This design was run with modified .lib files in place of the original ASAP7 PDK's. Gate delays, capacitances and power were changed (see the excerpt below), so these are not the results of the original ASAP7. The PDK's .lef, .gds and wire RC files are unchanged.

===== config.mk =====
export PLATFORM = asap7
export DESIGN_NAME = control_sequencer
export DESIGN_NICKNAME = d
export VERILOG_FILES = /design/src/rtl/cpu_pkg.sv /design/src/rtl/sequence_counter.sv /design/src/rtl/control_sequencer.sv
export SDC_FILE = /design/constraint.sdc
export NUM_CORES = 1
export LEC_CHECK = 0
export BUFFER_PORTS_ARGS = -buffer_cell BUFx2_ASAP7_75t_R
export CAP_MARGIN = 20
export CORE_MARGIN = 1.5
export CORE_UTILIZATION = 40
export CORNER = TC
export DETAILED_ROUTE_END_ITERATION = 6
export GPL_TIMING_DRIVEN = 0
export PLACE_DENSITY = 0.72
export SYNTH_ARGS = -nofsm -noshare
export SYNTH_HDL_FRONTEND = slang
export SYNTH_SLANG_ARGS = --single-unit
export TC_NLDM_LIB_FILES = /design/modified/asap7sc7p5t_AO_RVT_TT_nldm_211120.lib /design/modified/asap7sc7p5t_INVBUF_RVT_TT_nldm_220122.lib /design/modified/asap7sc7p5t_OA_RVT_TT_nldm_211120.lib /design/modified/asap7sc7p5t_SIMPLE_RVT_TT_nldm_211120.lib /design/modified/asap7sc7p5t_SEQ_RVT_TT_nldm_220123.lib

===== constraint.sdc =====
# times in ps, capacitances in fF
create_clock -name clk -period 280 [get_ports clk]
set_clock_uncertainty 15 [all_clocks]
set_input_delay 42 -clock clk [delete_from_list [all_inputs] [get_ports clk]]
set_output_delay 42 -clock clk [all_outputs]
set_load 0.5 [all_outputs]

===== src/rtl/cpu_pkg.sv =====
// ---------------------------------------------------------------------------
// cpu_pkg
// Shared constants for the 16-bit accumulator CPU. It holds the bus-mux
// selector codes (shared with the bus mux), the ALU operation codes, the
// memory-reference opcodes, the instruction-field positions and the
// controller state type.
// No ports: this file is a package only.
// ---------------------------------------------------------------------------
package cpu_pkg;

  localparam int BITS      = 16;
  localparam int ADDR_BITS = 12;

  // Bus-mux selector codes
  localparam logic [2:0] SEL_NONE = 3'd0;
  localparam logic [2:0] SEL_AR   = 3'd1;
  localparam logic [2:0] SEL_PC   = 3'd2;
  localparam logic [2:0] SEL_DR   = 3'd3;
  localparam logic [2:0] SEL_AC   = 3'd4;
  localparam logic [2:0] SEL_IR   = 3'd5;
  localparam logic [2:0] SEL_TR   = 3'd6;
  localparam logic [2:0] SEL_MEM  = 3'd7;

  // ALU operation codes. These are only meaningful while ac_ld is high.
  localparam logic [1:0] ALU_NONE = 2'd0;
  localparam logic [1:0] ALU_AND  = 2'd1;
  localparam logic [1:0] ALU_ADD  = 2'd2;
  localparam logic [1:0] ALU_PASS = 2'd3;

  // Opcodes, taken from ir[14:12]
  localparam logic [2:0] OP_AND = 3'd0;
  localparam logic [2:0] OP_ADD = 3'd1;
  localparam logic [2:0] OP_LDA = 3'd2;
  localparam logic [2:0] OP_STA = 3'd3;
  localparam logic [2:0] OP_BUN = 3'd4;
  localparam logic [2:0] OP_BSA = 3'd5;
  localparam logic [2:0] OP_ISZ = 3'd6;
  localparam logic [2:0] OP_RIO = 3'd7;  // register-reference / I/O

  // Instruction field positions
  localparam int HLT_BIT = 0;
  localparam int I_BIT   = 15;

  // Highest legal sequence count (T6)
  localparam logic [3:0] SC_MAX = 4'd6;

  typedef enum logic {
    ST_HALT = 1'b0,
    ST_RUN  = 1'b1
  } state_t;

endpackage


===== src/rtl/sequence_counter.sv =====
// ---------------------------------------------------------------------------
// sequence_counter
// This is the 4-bit timing counter (T0..T15) of the control unit. A clear
// has priority over an increment. The counter holds its value when neither
// strobe is set.
// Ports:
//   clk    in   rising-edge clock
//   rst_n  in   asynchronous active-low reset (count -> 0)
//   i_clr  in   synchronous clear
//   i_inc  in   synchronous increment
//   o_sc   out  current count
// ---------------------------------------------------------------------------
module sequence_counter (
  input  logic       clk,
  input  logic       rst_n,
  input  logic       i_clr,
  input  logic       i_inc,
  output logic [3:0] o_sc
);

  logic [3:0] r_sc;

  always_ff @(posedge clk or negedge rst_n) begin
    if (!rst_n) begin
      r_sc <= 4'd0;
    end else if (i_clr) begin
      r_sc <= 4'd0;
    end else if (i_inc) begin
      r_sc <= r_sc + 4'd1;
    end
  end

  assign o_sc = r_sc;

endmodule


===== src/rtl/control_sequencer.sv =====
// ---------------------------------------------------------------------------
// control_sequencer
// This is the hardwired control unit for the 16-bit accumulator CPU. It steps
// through fetch (T0-T2), decode/indirect (T3) and execute (T4-T6). It drives
// the bus-mux selector and the datapath strobes. Every output is a
// combinational decode of the registered state, sequence count and latched
// instruction fields. The only exception is that dr_zero gates pc_inc at T6.
// An asynchronous reset therefore drops every strobe at once.
// Ports:
//   clk, rst_n        clock, asynchronous active-low reset
//   start             level; leaves HALT and begins a fetch
//   ir                instruction register (I, opcode, HLT bit)
//   dr_zero           DR == 0 from the datapath (sampled only at T6)
//   bus_sel           bus-mux selector
//   ar_ld ... mem_wr  datapath strobes, applied at the next rising edge
//   alu_op            ALU operation, qualified by ac_ld
//   rr_exec           register-reference execute strobe
//   sc                current sequence count
//   halted            controller is in HALT
// ---------------------------------------------------------------------------
module control_sequencer
  import cpu_pkg::*;
#(
  parameter int Bits = 16
) (
  input  logic            clk,
  input  logic            rst_n,
  input  logic            start,
  input  logic [Bits-1:0] ir,
  input  logic            dr_zero,
  output logic [2:0]      bus_sel,
  output logic            ar_ld,
  output logic            ar_inc,
  output logic            pc_ld,
  output logic            pc_inc,
  output logic            dr_ld,
  output logic            dr_inc,
  output logic            ir_ld,
  output logic            ac_ld,
  output logic            mem_wr,
  output logic [1:0]      alu_op,
  output logic            rr_exec,
  output logic [3:0]      sc,
  output logic            halted
);

  state_t     r_state;
  logic       r_ind;     // latched I bit
  logic [2:0] r_op;      // latched opcode
  logic       r_hlt;     // latched HLT bit, so later ir changes are ignored

  logic [3:0] w_sc;
  logic       w_sc_clr;
  logic       w_sc_inc;
  logic       w_go_halt;
  logic       w_latch;

  // The address field and the unused register-reference bits do not
  // take part in sequencing.
  logic w_unused_ir_bits;
  assign w_unused_ir_bits = ^ir[Bits-5:HLT_BIT+1];

  sequence_counter u_sc (
    .clk   (clk),
    .rst_n (rst_n),
    .i_clr (w_sc_clr),
    .i_inc (w_sc_inc),
    .o_sc  (w_sc)
  );

  // The HALT/RUN flop and the instruction fields latched at the end of T2.
  always_ff @(posedge clk or negedge rst_n) begin
    if (!rst_n) begin
      r_state <= ST_HALT;
      r_ind   <= 1'b0;
      r_op    <= OP_AND;
      r_hlt   <= 1'b0;
    end else begin
      case (r_state)
        ST_HALT: if (start)     r_state <= ST_RUN;
        ST_RUN:  if (w_go_halt) r_state <= ST_HALT;
        default:                r_state <= ST_HALT;
      endcase
      if (w_latch) begin
        r_ind <= ir[Bits-1];
        r_op  <= ir[Bits-2:Bits-4];
        r_hlt <= ir[HLT_BIT];
      end
    end
  end

  // Decode of (state, sc, latched I/opcode) into strobes and sequencing.
  always_comb begin
    bus_sel   = SEL_NONE;
    ar_ld     = 1'b0;
    ar_inc    = 1'b0;
    pc_ld     = 1'b0;
    pc_inc    = 1'b0;
    dr_ld     = 1'b0;
    dr_inc    = 1'b0;
    ir_ld     = 1'b0;
    ac_ld     = 1'b0;
    mem_wr    = 1'b0;
    alu_op    = ALU_NONE;
    rr_exec   = 1'b0;
    w_sc_clr  = 1'b0;
    w_sc_inc  = 1'b0;
    w_go_halt = 1'b0;
    w_latch   = 1'b0;

    if (r_state != ST_RUN) begin
      // Keep the count at 0 so that a restart always begins at T0.
      w_sc_clr = 1'b1;
    end else begin
      case (w_sc)
        4'd0: begin
          bus_sel  = SEL_PC;
          ar_ld    = 1'b1;
          w_sc_inc = 1'b1;
        end
        4'd1: begin
          bus_sel  = SEL_MEM;
          ir_ld    = 1'b1;
          pc_inc   = 1'b1;
          w_sc_inc = 1'b1;
        end
        4'd2: begin
          bus_sel  = SEL_IR;
          ar_ld    = 1'b1;
          w_latch  = 1'b1;
          w_sc_inc = 1'b1;
        end
        4'd3: begin
          if (r_op == OP_RIO) begin
            w_sc_clr = 1'b1;
            if (!r_ind) begin
              rr_exec   = 1'b1;
              w_go_halt = r_hlt;
            end
          end else begin
            if (r_ind) begin
              bus_sel = SEL_MEM;
              ar_ld   = 1'b1;
            end
            w_sc_inc = 1'b1;
          end
        end
        4'd4: begin
          case (r_op)
            OP_AND, OP_ADD, OP_LDA, OP_ISZ: begin
              bus_sel  = SEL_MEM;
              dr_ld    = 1'b1;
              w_sc_inc = 1'b1;
            end
            OP_STA: begin
              bus_sel  = SEL_AC;
              mem_wr   = 1'b1;
              w_sc_clr = 1'b1;
            end
            OP_BUN: begin
              bus_sel  = SEL_AR;
              pc_ld    = 1'b1;
              w_sc_clr = 1'b1;
            end
            OP_BSA: begin
              bus_sel  = SEL_PC;
              mem_wr   = 1'b1;
              ar_inc   = 1'b1;
              w_sc_inc = 1'b1;
            end
            default: begin
              w_sc_clr  = 1'b1;
              w_go_halt = 1'b1;
            end
          endcase
        end
        4'd5: begin
          case (r_op)
            OP_AND: begin
              ac_ld    = 1'b1;
              alu_op   = ALU_AND;
              w_sc_clr = 1'b1;
            end
            OP_ADD: begin
              ac_ld    = 1'b1;
              alu_op   = ALU_ADD;
              w_sc_clr = 1'b1;
            end
            OP_LDA: begin
              ac_ld    = 1'b1;
              alu_op   = ALU_PASS;
              w_sc_clr = 1'b1;
            end
            OP_BSA: begin
              bus_sel  = SEL_AR;
              pc_ld    = 1'b1;
              w_sc_clr = 1'b1;
            end
            OP_ISZ: begin
              dr_inc   = 1'b1;
              w_sc_inc = 1'b1;
            end
            default: begin
              w_sc_clr  = 1'b1;
              w_go_halt = 1'b1;
            end
          endcase
        end
        SC_MAX: begin
          if (r_op == OP_ISZ) begin
            bus_sel  = SEL_DR;
            mem_wr   = 1'b1;
            pc_inc   = dr_zero;  // skip the next instruction when DR wrapped to 0
            w_sc_clr = 1'b1;
          end else begin
            w_sc_clr  = 1'b1;
            w_go_halt = 1'b1;
          end
        end
        default: begin
          // Counts 7-15 cannot be reached. Recover to HALT with every output held at 0.
          w_sc_clr  = 1'b1;
          w_go_halt = 1'b1;
        end
      endcase
    end
  end

  assign sc     = w_sc;
  assign halted = (r_state == ST_HALT);

endmodule


===== asap7_excerpts/config.mk =====
# Some lines of asap7/config.mk
# The design's config.mk overrides what is set with ?=.
export DONT_USE_CELLS          = *x1p*_ASAP7* *xp*_ASAP7*
export DONT_USE_CELLS          += SDF* ICG*
export IO_PLACER_H             ?= M4
export IO_PLACER_V             ?= M5
export PLACE_DENSITY ?= 0.60
export MIN_ROUTING_LAYER       ?= M2
export MIN_CLK_ROUTING_LAYER   ?= M4
export MAX_ROUTING_LAYER       ?= M7

===== asap7_excerpts/tech.lef =====
# Some lines of asap7/lef/asap7_tech_1x_201209.lef
LAYER M2
  TYPE ROUTING ;
  DIRECTION HORIZONTAL ;
  WIDTH 0.018 ;
  PITCH 0.045 0.036 ;
END M2
LAYER M3
  TYPE ROUTING ;
  DIRECTION VERTICAL ;
  PITCH 0.036 ;
  WIDTH 0.018 ;
END M3
LAYER M4
  TYPE ROUTING ;
  DIRECTION HORIZONTAL ;
  PITCH 0.048 ;
  WIDTH 0.024 ;
END M4
LAYER M5
  TYPE ROUTING ;
  DIRECTION VERTICAL ;
  PITCH 0.048 ;
  WIDTH 0.024 ;
END M5
LAYER M6
  TYPE ROUTING ;
  DIRECTION HORIZONTAL ;
  PITCH 0.064 ;
  WIDTH 0.032 ;
END M6
LAYER M7
  TYPE ROUTING ;
  DIRECTION VERTICAL ;
  PITCH 0.064 ;
  WIDTH 0.032 ;
  TYPE ROUTING ;
  DIRECTION VERTICAL ;
END M7
# Some lines of asap7/lef/asap7sc7p5t_28_R_1x_220121a.lef
SITE asap7sc7p5t
  CLASS CORE ;
  SIZE 0.054 BY 0.270 ;
END asap7sc7p5t

===== asap7_excerpts/setRC.tcl =====
# Some lines of asap7/setRC.tcl
# Resistance in kohm and capacitance in fF, per um of wire. Final timing uses extracted values instead.
set_layer_rc -layer M2 -resistance 4.62311E-02 -capacitance 1.84542E-01
set_layer_rc -layer M3 -resistance 3.63251E-02 -capacitance 1.53955E-01
set_layer_rc -layer M4 -resistance 2.03083E-02 -capacitance 1.89434E-01
set_layer_rc -layer M5 -resistance 1.93005E-02 -capacitance 1.71593E-01
set_layer_rc -layer M6 -resistance 1.18619E-02 -capacitance 1.76146E-01
set_layer_rc -layer M7 -resistance 1.25311E-02 -capacitance 1.47030E-01
set_wire_rc -signal -resistance 3.23151E-02 -capacitance 1.73323E-01
set_wire_rc -clock -resistance 5.13971E-02 -capacitance 1.44549E-01

===== asap7_excerpts/modified/cells.lib =====
/* modified .lib: these are not the original PDK's values */
/* Excerpt of the modified library that the flow read. Cells: for some kinds of gate, the type with
   the most total area after synthesis. It also covers part of the worst setup path after layout.
   Some of that path's arcs have their delay table, with only the index points near the path's slews
   and loads. Of an arc's conditions, only those that set its delay on the path are kept. Further
   tables are examples, with their first few index points only. All files have the units and
   conditions of the first. Other cells, attributes and tables are omitted. */
/* /design/modified/asap7sc7p5t_AO_RVT_TT_nldm_211120.lib (modified) */
library (asap7sc7p5t_AO_RVT_TT_nldm_211120) {
  delay_model : table_lookup;
  capacitive_load_unit (1,ff);
  leakage_power_unit : "1pW";
  time_unit : "1ps";
  voltage_unit : "1V";
  input_threshold_pct_fall : 50;
  input_threshold_pct_rise : 50;
  nom_voltage : 0.7;
  output_threshold_pct_fall : 50;
  output_threshold_pct_rise : 50;
  slew_lower_threshold_pct_fall : 10;
  slew_lower_threshold_pct_rise : 10;
  slew_upper_threshold_pct_fall : 90;
  slew_upper_threshold_pct_rise : 90;
  lu_table_template (delay_template_7x7_x1) {
    variable_1 : input_net_transition;
    variable_2 : total_output_net_capacitance;
  }
  cell (AO21x1_ASAP7_75t_R) {
    area : 0.08748;
    leakage_power () {
      value : 140.746;
    }
    pin (Y) {
      direction : output;
      function : "(A1 * A2) + (B)";
    }
    pin (A1) {
      direction : input;
      capacitance : 0.728393;
    }
    pin (A2) {
      direction : input;
      capacitance : 0.746726;
    }
    pin (B) {
      direction : input;
      capacitance : 0.747665;
    }
  }
  cell (AO22x1_ASAP7_75t_R) {
    area : 0.13122;
    pin (Y) {
      direction : output;
      function : "(A1 * A2) + (B1 * B2)";
      timing () {
        related_pin : "A2";
        timing_sense : positive_unate;
        timing_type : combinational;
        when : "(A1 * !B1 * B2)";
        cell_fall (delay_template_7x7_x1) {
          index_1 ("5, 10, 20, 40");
          index_2 ("0.72, 1.44, 2.88");
          values ( \
            "28.8198, 32.6671, 39.1737", \
            "30.3425, 34.1995, 40.7072", \
            "33.2984, 37.1491, 43.6461", \
            "38.7503, 42.6353, 49.1505" \
          );
        }
      }
    }
    pin (A1) {
      direction : input;
      capacitance : 0.489005;
    }
    pin (A2) {
      direction : input;
      capacitance : 0.535235;
    }
    pin (B1) {
      direction : input;
      capacitance : 0.519981;
    }
    pin (B2) {
      direction : input;
      capacitance : 0.554709;
    }
  }
}
/* /design/modified/asap7sc7p5t_INVBUF_RVT_TT_nldm_220122.lib (modified) */
library (asap7sc7p5t_INVBUF_RVT_TT_nldm_211120) {
  lu_table_template (delay_template_7x7_x1) {
    variable_1 : input_net_transition;
    variable_2 : total_output_net_capacitance;
  }
  cell (BUFx2_ASAP7_75t_R) {
    area : 0.0729;
    leakage_power () {
      value : 132.333;
    }
    pin (Y) {
      direction : output;
      function : "A";
    }
    pin (A) {
      direction : input;
      capacitance : 0.582364;
    }
  }
  cell (BUFx3_ASAP7_75t_R) {
    area : 0.08748;
    pin (Y) {
      direction : output;
      function : "A";
      timing () {
        related_pin : "A";
        timing_sense : positive_unate;
        timing_type : combinational;
        cell_fall (delay_template_7x7_x1) {
          index_1 ("5, 10, 20");
          index_2 ("1.44, 2.88");
          values ( \
            "12.3132, 13.9614", \
            "13.5663, 15.2191", \
            "16.2966, 17.9349" \
          );
        }
      }
    }
    pin (A) {
      direction : input;
      capacitance : 0.686253;
    }
  }
  cell (INVx1_ASAP7_75t_R) {
    area : 0.04374;
    leakage_power () {
      value : 32.23;
    }
    pin (Y) {
      direction : output;
      function : "!A";
      timing () {
        related_pin : "A";
        timing_sense : negative_unate;
        timing_type : combinational;
        cell_rise (delay_template_7x7_x1) {
          index_1 ("5, 10");
          index_2 ("0.72, 1.44");
          values ( \
            "5.04222, 7.18411", \
            "6.35053, 8.47961" \
          );
        }
      }
    }
    pin (A) {
      direction : input;
      capacitance : 0.787309;
    }
  }
}
/* /design/modified/asap7sc7p5t_OA_RVT_TT_nldm_211120.lib (modified) */
library (asap7sc7p5t_OA_RVT_TT_nldm_211120) {
  lu_table_template (delay_template_7x7_x1) {
    variable_1 : input_net_transition;
    variable_2 : total_output_net_capacitance;
  }
  power_lut_template (power_template_7x7_x1) {
    variable_1 : input_transition_time;
    variable_2 : total_output_net_capacitance;
  }
  cell (OA211x2_ASAP7_75t_R) {
    area : 0.11664;
    pin (Y) {
      direction : output;
      function : "(A1 * B * C) + (A2 * B * C)";
      timing () {
        related_pin : "A2";
        timing_sense : positive_unate;
        timing_type : combinational;
        cell_fall (delay_template_7x7_x1) {
          index_1 ("5, 10");
          index_2 ("1.44, 2.88, 5.76");
          values ( \
            "37.2382, 41.9233, 49.4256", \
            "38.8067, 43.4778, 50.965" \
          );
        }
      }
    }
    pin (A1) {
      direction : input;
      capacitance : 0.566187;
    }
    pin (A2) {
      direction : input;
      capacitance : 0.599613;
    }
    pin (B) {
      direction : input;
      capacitance : 0.456822;
    }
    pin (C) {
      direction : input;
      capacitance : 0.469167;
    }
  }
  cell (OA21x2_ASAP7_75t_R) {
    area : 0.10206;
    leakage_power () {
      value : 122.697;
    }
    pin (Y) {
      direction : output;
      function : "(A1 * B) + (A2 * B)";
      internal_power () {
        related_pin : "B";
        when : "(!A1 * A2)";
        rise_power (power_template_7x7_x1) {
          index_1 ("5, 10, 20");
          index_2 ("1.44, 2.88, 5.76");
          values ( \
            "0.197377, 0.206915, 0.216592", \
            "0.193169, 0.20242, 0.212344", \
            "0.188414, 0.192696, 0.203475" \
          );
        }
      }
    }
    pin (A1) {
      direction : input;
      capacitance : 0.643433;
    }
    pin (A2) {
      direction : input;
      capacitance : 0.678474;
    }
    pin (B) {
      direction : input;
      capacitance : 0.664279;
    }
  }
}
/* /design/modified/asap7sc7p5t_SIMPLE_RVT_TT_nldm_211120.lib (modified) */
library (asap7sc7p5t_SIMPLE_RVT_TT_nldm_211120) {
  lu_table_template (delay_template_7x7_x1) {
    variable_1 : input_net_transition;
    variable_2 : total_output_net_capacitance;
  }
  power_lut_template (power_template_7x7_x1) {
    variable_1 : input_transition_time;
    variable_2 : total_output_net_capacitance;
  }
  cell (AND2x2_ASAP7_75t_R) {
    area : 0.08748;
    leakage_power () {
      value : 104.85;
    }
    pin (Y) {
      direction : output;
      function : "(A * B)";
      timing () {
        related_pin : "B";
        timing_sense : positive_unate;
        timing_type : combinational;
        cell_fall (delay_template_7x7_x1) {
          index_1 ("20, 40");
          index_2 ("1.44, 2.88");
          values ( \
            "16.3296, 18.4008", \
            "20.6578, 22.801" \
          );
        }
      }
      internal_power () {
        related_pin : "B";
        rise_power (power_template_7x7_x1) {
          index_1 ("5, 10");
          index_2 ("1.44, 2.88");
          values ( \
            "0.199611, 0.208647", \
            "0.195755, 0.204693" \
          );
        }
      }
    }
    pin (A) {
      direction : input;
      capacitance : 0.65249;
    }
    pin (B) {
      direction : input;
      capacitance : 0.710535;
    }
  }
  cell (NAND2x1_ASAP7_75t_R) {
    area : 0.08748;
    leakage_power () {
      value : 67.5143;
    }
    pin (Y) {
      direction : output;
      function : "(!A) + (!B)";
      timing () {
        related_pin : "A";
        timing_sense : negative_unate;
        timing_type : combinational;
        cell_rise (delay_template_7x7_x1) {
          index_1 ("5, 10");
          index_2 ("0.72, 1.44, 2.88");
          values ( \
            "9.33939, 12.0072, 17.2105", \
            "10.8833, 13.6386, 18.8246" \
          );
        }
      }
    }
    pin (A) {
      direction : input;
      capacitance : 0.92087;
    }
    pin (B) {
      direction : input;
      capacitance : 0.921008;
    }
  }
  cell (NOR2x1_ASAP7_75t_R) {
    area : 0.08748;
    leakage_power () {
      value : 82.8834;
    }
    pin (Y) {
      direction : output;
      function : "(!A * !B)";
      timing () {
        related_pin : "A";
        timing_sense : negative_unate;
        timing_type : combinational;
        cell_rise (delay_template_7x7_x1) {
          index_1 ("5, 10, 20");
          index_2 ("0.72, 1.44");
          values ( \
            "9.8759, 12.8614", \
            "11.4759, 14.4849", \
            "14.0162, 17.3645" \
          );
        }
      }
    }
    pin (A) {
      direction : input;
      capacitance : 1.34182;
    }
    pin (B) {
      direction : input;
      capacitance : 1.36302;
    }
  }
  cell (OR3x1_ASAP7_75t_R) {
    area : 0.08748;
    leakage_power () {
      value : 107.677;
    }
    pin (Y) {
      direction : output;
      function : "(A) + (B) + (C)";
      timing () {
        related_pin : "B";
        timing_sense : positive_unate;
        timing_type : combinational;
        cell_fall (delay_template_7x7_x1) {
          index_1 ("5, 10");
          index_2 ("1.44, 2.88");
          values ( \
            "32.2704, 38.4249", \
            "33.4424, 39.6178" \
          );
        }
      }
    }
    pin (A) {
      direction : input;
      capacitance : 0.810367;
    }
    pin (B) {
      direction : input;
      capacitance : 0.757695;
    }
    pin (C) {
      direction : input;
      capacitance : 0.758087;
    }
  }
  cell (TIEHIx1_ASAP7_75t_R) {
    area : 0.04374;
    leakage_power () {
      value : 0.762845;
    }
    pin (H) {
      direction : output;
      function : "1";
    }
  }
  cell (XOR2x2_ASAP7_75t_R) {
    area : 0.16038;
    leakage_power () {
      value : 220.151;
    }
    pin (Y) {
      direction : output;
      function : "(A * !B) + (!A * B)";
      timing () {
        related_pin : "A";
        timing_sense : positive_unate;
        timing_type : combinational;
        when : "!B";
        cell_rise (delay_template_7x7_x1) {
          index_1 ("5, 10");
          index_2 ("1.44, 2.88, 5.76");
          values ( \
            "17.6939, 20.6948, 25.8377", \
            "18.6205, 21.6193, 26.7621" \
          );
        }
      }
    }
    pin (A) {
      direction : input;
      capacitance : 0.920837;
    }
    pin (B) {
      direction : input;
      capacitance : 0.972031;
    }
  }
}
/* /design/modified/asap7sc7p5t_SEQ_RVT_TT_nldm_220123.lib (modified) */
library (asap7sc7p5t_SEQ_RVT_TT_nldm_220123) {
  lu_table_template (delay_template_7x7) {
    variable_1 : input_net_transition;
    variable_2 : total_output_net_capacitance;
  }
  power_lut_template (passive_power_template_7x1) {
    variable_1 : input_transition_time;
  }
  cell (DFFASRHQNx1_ASAP7_75t_R) {
    area : 0.37908;
    leakage_power () {
      value : 181.79;
    }
    pin (QN) {
      direction : output;
      function : "IQN";
      timing () {
        related_pin : "CLK";
        timing_sense : non_unate;
        timing_type : rising_edge;
        cell_fall (delay_template_7x7) {
          index_1 ("10, 20");
          index_2 ("0.72, 1.44, 2.88");
          values ( \
            "62.132, 68.8366, 79.2872", \
            "65.993, 72.6994, 83.1521" \
          );
        }
      }
    }
    pin (CLK) {
      direction : input;
      capacitance : 0.416609;
      internal_power () {
        when : "(!D * !RESETN * !SETN * !QN)";
        rise_power (passive_power_template_7x1) {
          index_1 ("5, 10");
          values ( \
            "0.371149, 0.36711" \
          );
        }
      }
    }
    pin (D) {
      direction : input;
      capacitance : 0.505511;
    }
    pin (RESETN) {
      direction : input;
      capacitance : 0.665811;
    }
    pin (SETN) {
      direction : input;
      capacitance : 0.971505;
    }
    ff (IQN,IQNN) {
      clear : "!SETN";
      clocked_on : "CLK";
      next_state : "!D";
      preset : "!RESETN";
    }
  }
}

Results with the modified .lib:
-- The excerpt's cells in the synthesized netlist
- instances and area (cell type ; count ; total area (µm²)):
    DFFASRHQNx1 ; 9 ; 3.412
    AND2x2 ; 12 ; 1.050
    OA21x2 ; 8 ; 0.816
    AO21x1 ; 7 ; 0.612
    BUFx2 ; 8 ; 0.583
    NAND2x1 ; 6 ; 0.525
    OR3x1 ; 6 ; 0.525
    OA211x2 ; 4 ; 0.467
    INVx1 ; 8 ; 0.350
    XOR2x2 ; 2 ; 0.321
    NOR2x1 ; 3 ; 0.262
    AO22x1 ; 1 ; 0.131
    TIEHIx1 ; 1 ; 0.044
    types not in the excerpt (13) ; 28 ; 3.149
    all cells ; 103 ; 12.247

-- Slew, load and delay along the final worst setup path
With extracted wires. A load is pins plus wire; the timer also models wire resistance, so a delay can differ from the table's value at that load.
- path type: flip-flop to output port
- launch clock arrival: 27.6 ps
- arcs (cell type ; pins ; edge in and out ; input wire delay (ps) ; input slew (ps) ; load (fF) ; arc delay (ps)):
    DFFASRHQNx1 ; CLK to QN ; rise to fall ; 0.0 ; 12.3 ; 1.42 ; 69.4
    BUFx6f ; A to Y ; fall to fall ; 0.1 ; 31.4 ; 4.04 ; 18.8
    OR3x1 ; B to Y ; fall to fall ; 0.4 ; 7.7 ; 1.90 ; 34.7
    AND2x2 ; B to Y ; fall to fall ; 0.3 ; 21.7 ; 1.44 ; 16.7
    OA211x2 ; A2 to Y ; fall to fall ; 0.1 ; 6.7 ; 1.66 ; 38.4
    AO22x1 ; A2 to Y ; fall to fall ; 0.3 ; 19.1 ; 0.70 ; 32.9
    BUFx3 ; A to Y ; fall to fall ; 0.0 ; 12.9 ; 0.64 ; 13.4
- data arrival time: 253.3 ps
- data required time: 223.0 ps
- path slack: -30.3 ps

Results with the modified .lib:
==> impl_metrics.csv <==
group,metric,value,unit
logic_synthesis,yosys_warnings,1,
placed_design,gp_congestion,0.487,
route,ant_nets,0,
power_and_ir_drop,cellPowerDensity,28400,mW/mm^2
route,first_pass_iters,2,
sta,timing.final.hold_violations,0,
route,drc,0,
sta,setup_ws,-30.3,ps
power_and_ir_drop,ir_drop,14300,uV
global_routing,grt_pass1_wl,494,um
critical_path,crit_required,223,ps
critical_path,crit_slowest_cell,"DFFASRHQNx1",
placed_design,dp.final_hpwl,225,um
floorplanning,die-area,72.8,um^2
route,wl,300,um
route,dr.first_iter.drc_count,22,
cells_and_area,antenna_cells,0,
sta,max_freq,3.22,GHz
placed_design,dp_cells,178,
logic_synthesis,ys_ff_latch,9,
cells_and_area,drive_above_1_share,60.5,%
floorplanning,die_h,8.53,um
critical_path,cp_max_fo,4,
power_and_ir_drop,internal_power,314,uW
logic_synthesis,synthDistinctLibCells,26,
critical_path,crit_chain,"BUFx6f -> OR3x1 -> AND2x2 -> OA211x2 -> AO22x1 -> BUFx3",
sta,rsz0062_at_grt,"yes",
route,wl_m3,145,um
floorplanning,rows,20,
run,maxCapViolCount,0,
critical_path,arrival,253,ps
cells_and_area,stdcell_area,17.9,um^2
power_and_ir_drop,combinationalPowerShare,74.5,%
sta,final-setup-viol-count,9,
route,vias,1145,
global_routing,grt_pass1_vias,1101,
clocking,ctsHtreeMaxLevel,1,
critical_path,critPathBufInv,2,
sta,slew_headroom,85.5,%
placed_design,port-buffer-count,27,
cells_and_area,syn_to_final_growth,46.3,%
global_routing,grt_max_degree,11,
floorplanning,core-area,29.7,um^2
global_routing,grt.overflow.total,0,
clocking,clock_latency,28,ps
route,m4_length,43,um
clocking,cts_root_buffer,"BUFx2",
clocking,cts_tree,"done",
critical_path,path_class,"flop to primary output",
route,via_per_inst,5.67,
critical_path,worstSetupEndpointType,"primary output",
clocking,numCtsBuffers,3,
sta,layout_min_cycle_time,310,ps
clocking,clk_pin_slew,12,ps
floorplanning,io_pins,40,
power_and_ir_drop,pwr-share-seq,19.9,%
logic_synthesis,synth_area,12.2,um^2
clocking,cts_num_sinks,9,
cells_and_area,fin_cells,202,
logic_synthesis,syn_area_per_cell,0.119,um^2
power_and_ir_drop,netSwitchingFraction,38.3,%
critical_path,critPathMaxStageDelay,69,ps
critical_path,cp-start-kind,"flop",
power_and_ir_drop,power_leakage,13.3,nW
power_and_ir_drop,clkPwrFrac,5.5,%
placed_design,post_dp_cell_area,15.7,um^2
outcome,status,"finished, violations left",
sta,period_share,111,%
critical_path,critPathTopFamily,"compound AO/OA/AOI/OAI gates",
cells_and_area,final_core_util,60.2,%
sta,drv_slew,0,
floorplanning,die_w,8.53,um
outcome,violations,"negative setup slack",
cells_and_area,nets,183,
global_routing,grt_util_all_layers,5.26,%
logic_synthesis,ys_seq_area_share,27.9,%
route,drt-m2-wl,105,um
power_and_ir_drop,switchingPower,195,uW
route,wl_per_cell,1.49,um
floorplanning,start_util,41.2,%
sta,finalSetupTns,-117,ps
sta,tightest_slew,46.4,ps
logic_synthesis,synthCells,103,
placed_design,dp_slack,-12.2,ps
hold_path,hold_path_class,"input port to async pin",
clocking,clock_path_buffers,2,
==> flip-flops by register name, indices dropped and copies added, names as in the netlist <==
| signal | flops |
|---|---|
| r_ind | 1 |
| r_hlt | 1 |
| u_sc.o_sc | 3 |
| r_op | 3 |
| r_state | 1 |
==> layout by cell type (no fill, tap or decap) <==
| master | instances |
|---|---|
| AND2x2 | 12 |
| AND3x1 | 4 |
| AND4x1 | 2 |
| AND5x1 | 7 |
| AO21x1 | 7 |
| AO22x1 | 1 |
| AO32x1 | 1 |
| AO33x2 | 1 |
| BUFx2 | 35 |
| BUFx3 | 24 |
| BUFx6f | 2 |
| DFFASRHQNx1 | 9 |
| INVx1 | 6 |
| INVx2 | 3 |
| NAND2x1 | 5 |
| NAND2x2 | 1 |
| NOR2x1 | 3 |
| OA211x2 | 4 |
| OA21x2 | 8 |
| OA31x2 | 2 |
| OAI21x1 | 1 |
| OR2x2 | 4 |
| OR3x1 | 6 |
| OR4x1 | 1 |
| OR5x1 | 1 |
| TIEHIx1 | 9 |
| TIELOx1 | 1 |
| XOR2x2 | 2 |
==> logic make-up (layout without fill, tap and decap cells) <==
| kind of cell | Yosys count | after routing | synth area share [%] |
|---|---|---|---|
| buf+inv | 19 | 70 | 10.5 |
| compound gates | 25 | 25 | 23.2 |
| xor+xnor | 2 | 2 | 2.62 |
| simple gates | 46 | 46 | 35.1 |
| other cells | 2 | 10 | 0.714 |
| flops | 9 | 9 | 27.9 |
==> tightest hold or removal path, cell delays in order <==
cell   delay, ps
BUFx2         10
BUFx2         11
BUFx2         20
==> layout make-up <==
class,count,area [um^2]
fill,175,11.8
tap,40,1.17
buffer,10,0.904
inverter,9,0.437
multi-input combinational,73,7.52
timing repair buffer,47,3.75
sequential,9,3.41
clock buffer,4,0.292
tie,10,0.437
==> cell usage after synthesis <==
library cell	number	share of area, %
AO32x1	1	0.95
OR5x1	1	0.95
AND3x1	4	2.9
OR3x1	6	4.3
INVx2	1	0.48
AND5x1	7	6.7
AND4x1	2	1.7
AO22x1	1	1.1
OA21x2	8	6.7
OR4x1	1	0.83
OAI21x1	1	0.95
TIELOx1	1	0.36
OA211x2	4	3.8
AO21x1	7	5.0
OA31x2	2	3.6
AO33x2	1	1.2
INVx1	8	2.9
BUFx2	8	4.8
AND2x2	12	8.6
TIEHIx1	1	0.36
BUFx6f	2	2.4
XOR2x2	2	2.6
OR2x2	4	2.9
DFFASRHQNx1	9	28
NOR2x1	3	2.1
NAND2x1	6	4.3
==> what timing repair did <==
| action | in CTS | in global routing |
|---|---|---|
| endpoints found under the hold margin | 9 | 0 |
| endpoints found under the setup margin | 11 | 9 |
| hold buffers | 2 | 0 |
| setup buffers | 15 | 3 |
| pin swaps | 11 | 6 |
| gates resized for setup | 8 | 1 |
==> metal layers <==
metal | global-route usage (%) | part of all wire (%)
M2 | 11.0 | 35
M3 | 10.8 | 48
M4 | 2.33 | 14
M5 | 1.36 | 2.0
M6 | 0 | 0
M7 | 0 | 0
==> power groups by stage <==
stage	Combinational, mW	Sequential, mW	Clock, mW
after floorplan	0.252	0.105	0
after detailed placement	0.308	0.107	0
after CTS	0.370	0.102	0.0283
after global placement	0.306	0.106	0
after global routing	0.394	0.103	0.0302
final	0.379	0.101	0.0280
==> path summary, 6_finish.rpt <==
path,start,to,slack [ps],depth (start not counted)
setup / recovery,r_op[2]$_DFFE_PN0P_,bus_sel[2],-30,6
hold / removal,rst_n,r_op[1]$_DFFE_PN0P_,7,3
setup reg to reg,r_op[2]$_DFFE_PN0P_,u_sc.o_sc[2]$_DFF_PN0_,-13,6
hold reg to reg,r_hlt$_DFFE_PN0P_,r_hlt$_DFFE_PN0P_,67,2
max in group asynchronous,rst_n,u_sc.o_sc[1]$_DFF_PN0_,226,3
min in group clk,start,r_state$_DFF_PN0_,17,2
==> stage by stage <==
step	hold slack [ps]	power, mW
detailed placement	17.8	0.415
global route	6.92	0.527
global placement	17.5	0.412
finish	7.44	0.508
floorplan	2.66	0.357
CTS	7.67	0.500
Note: power is estimated with default switching activity, not from simulation.
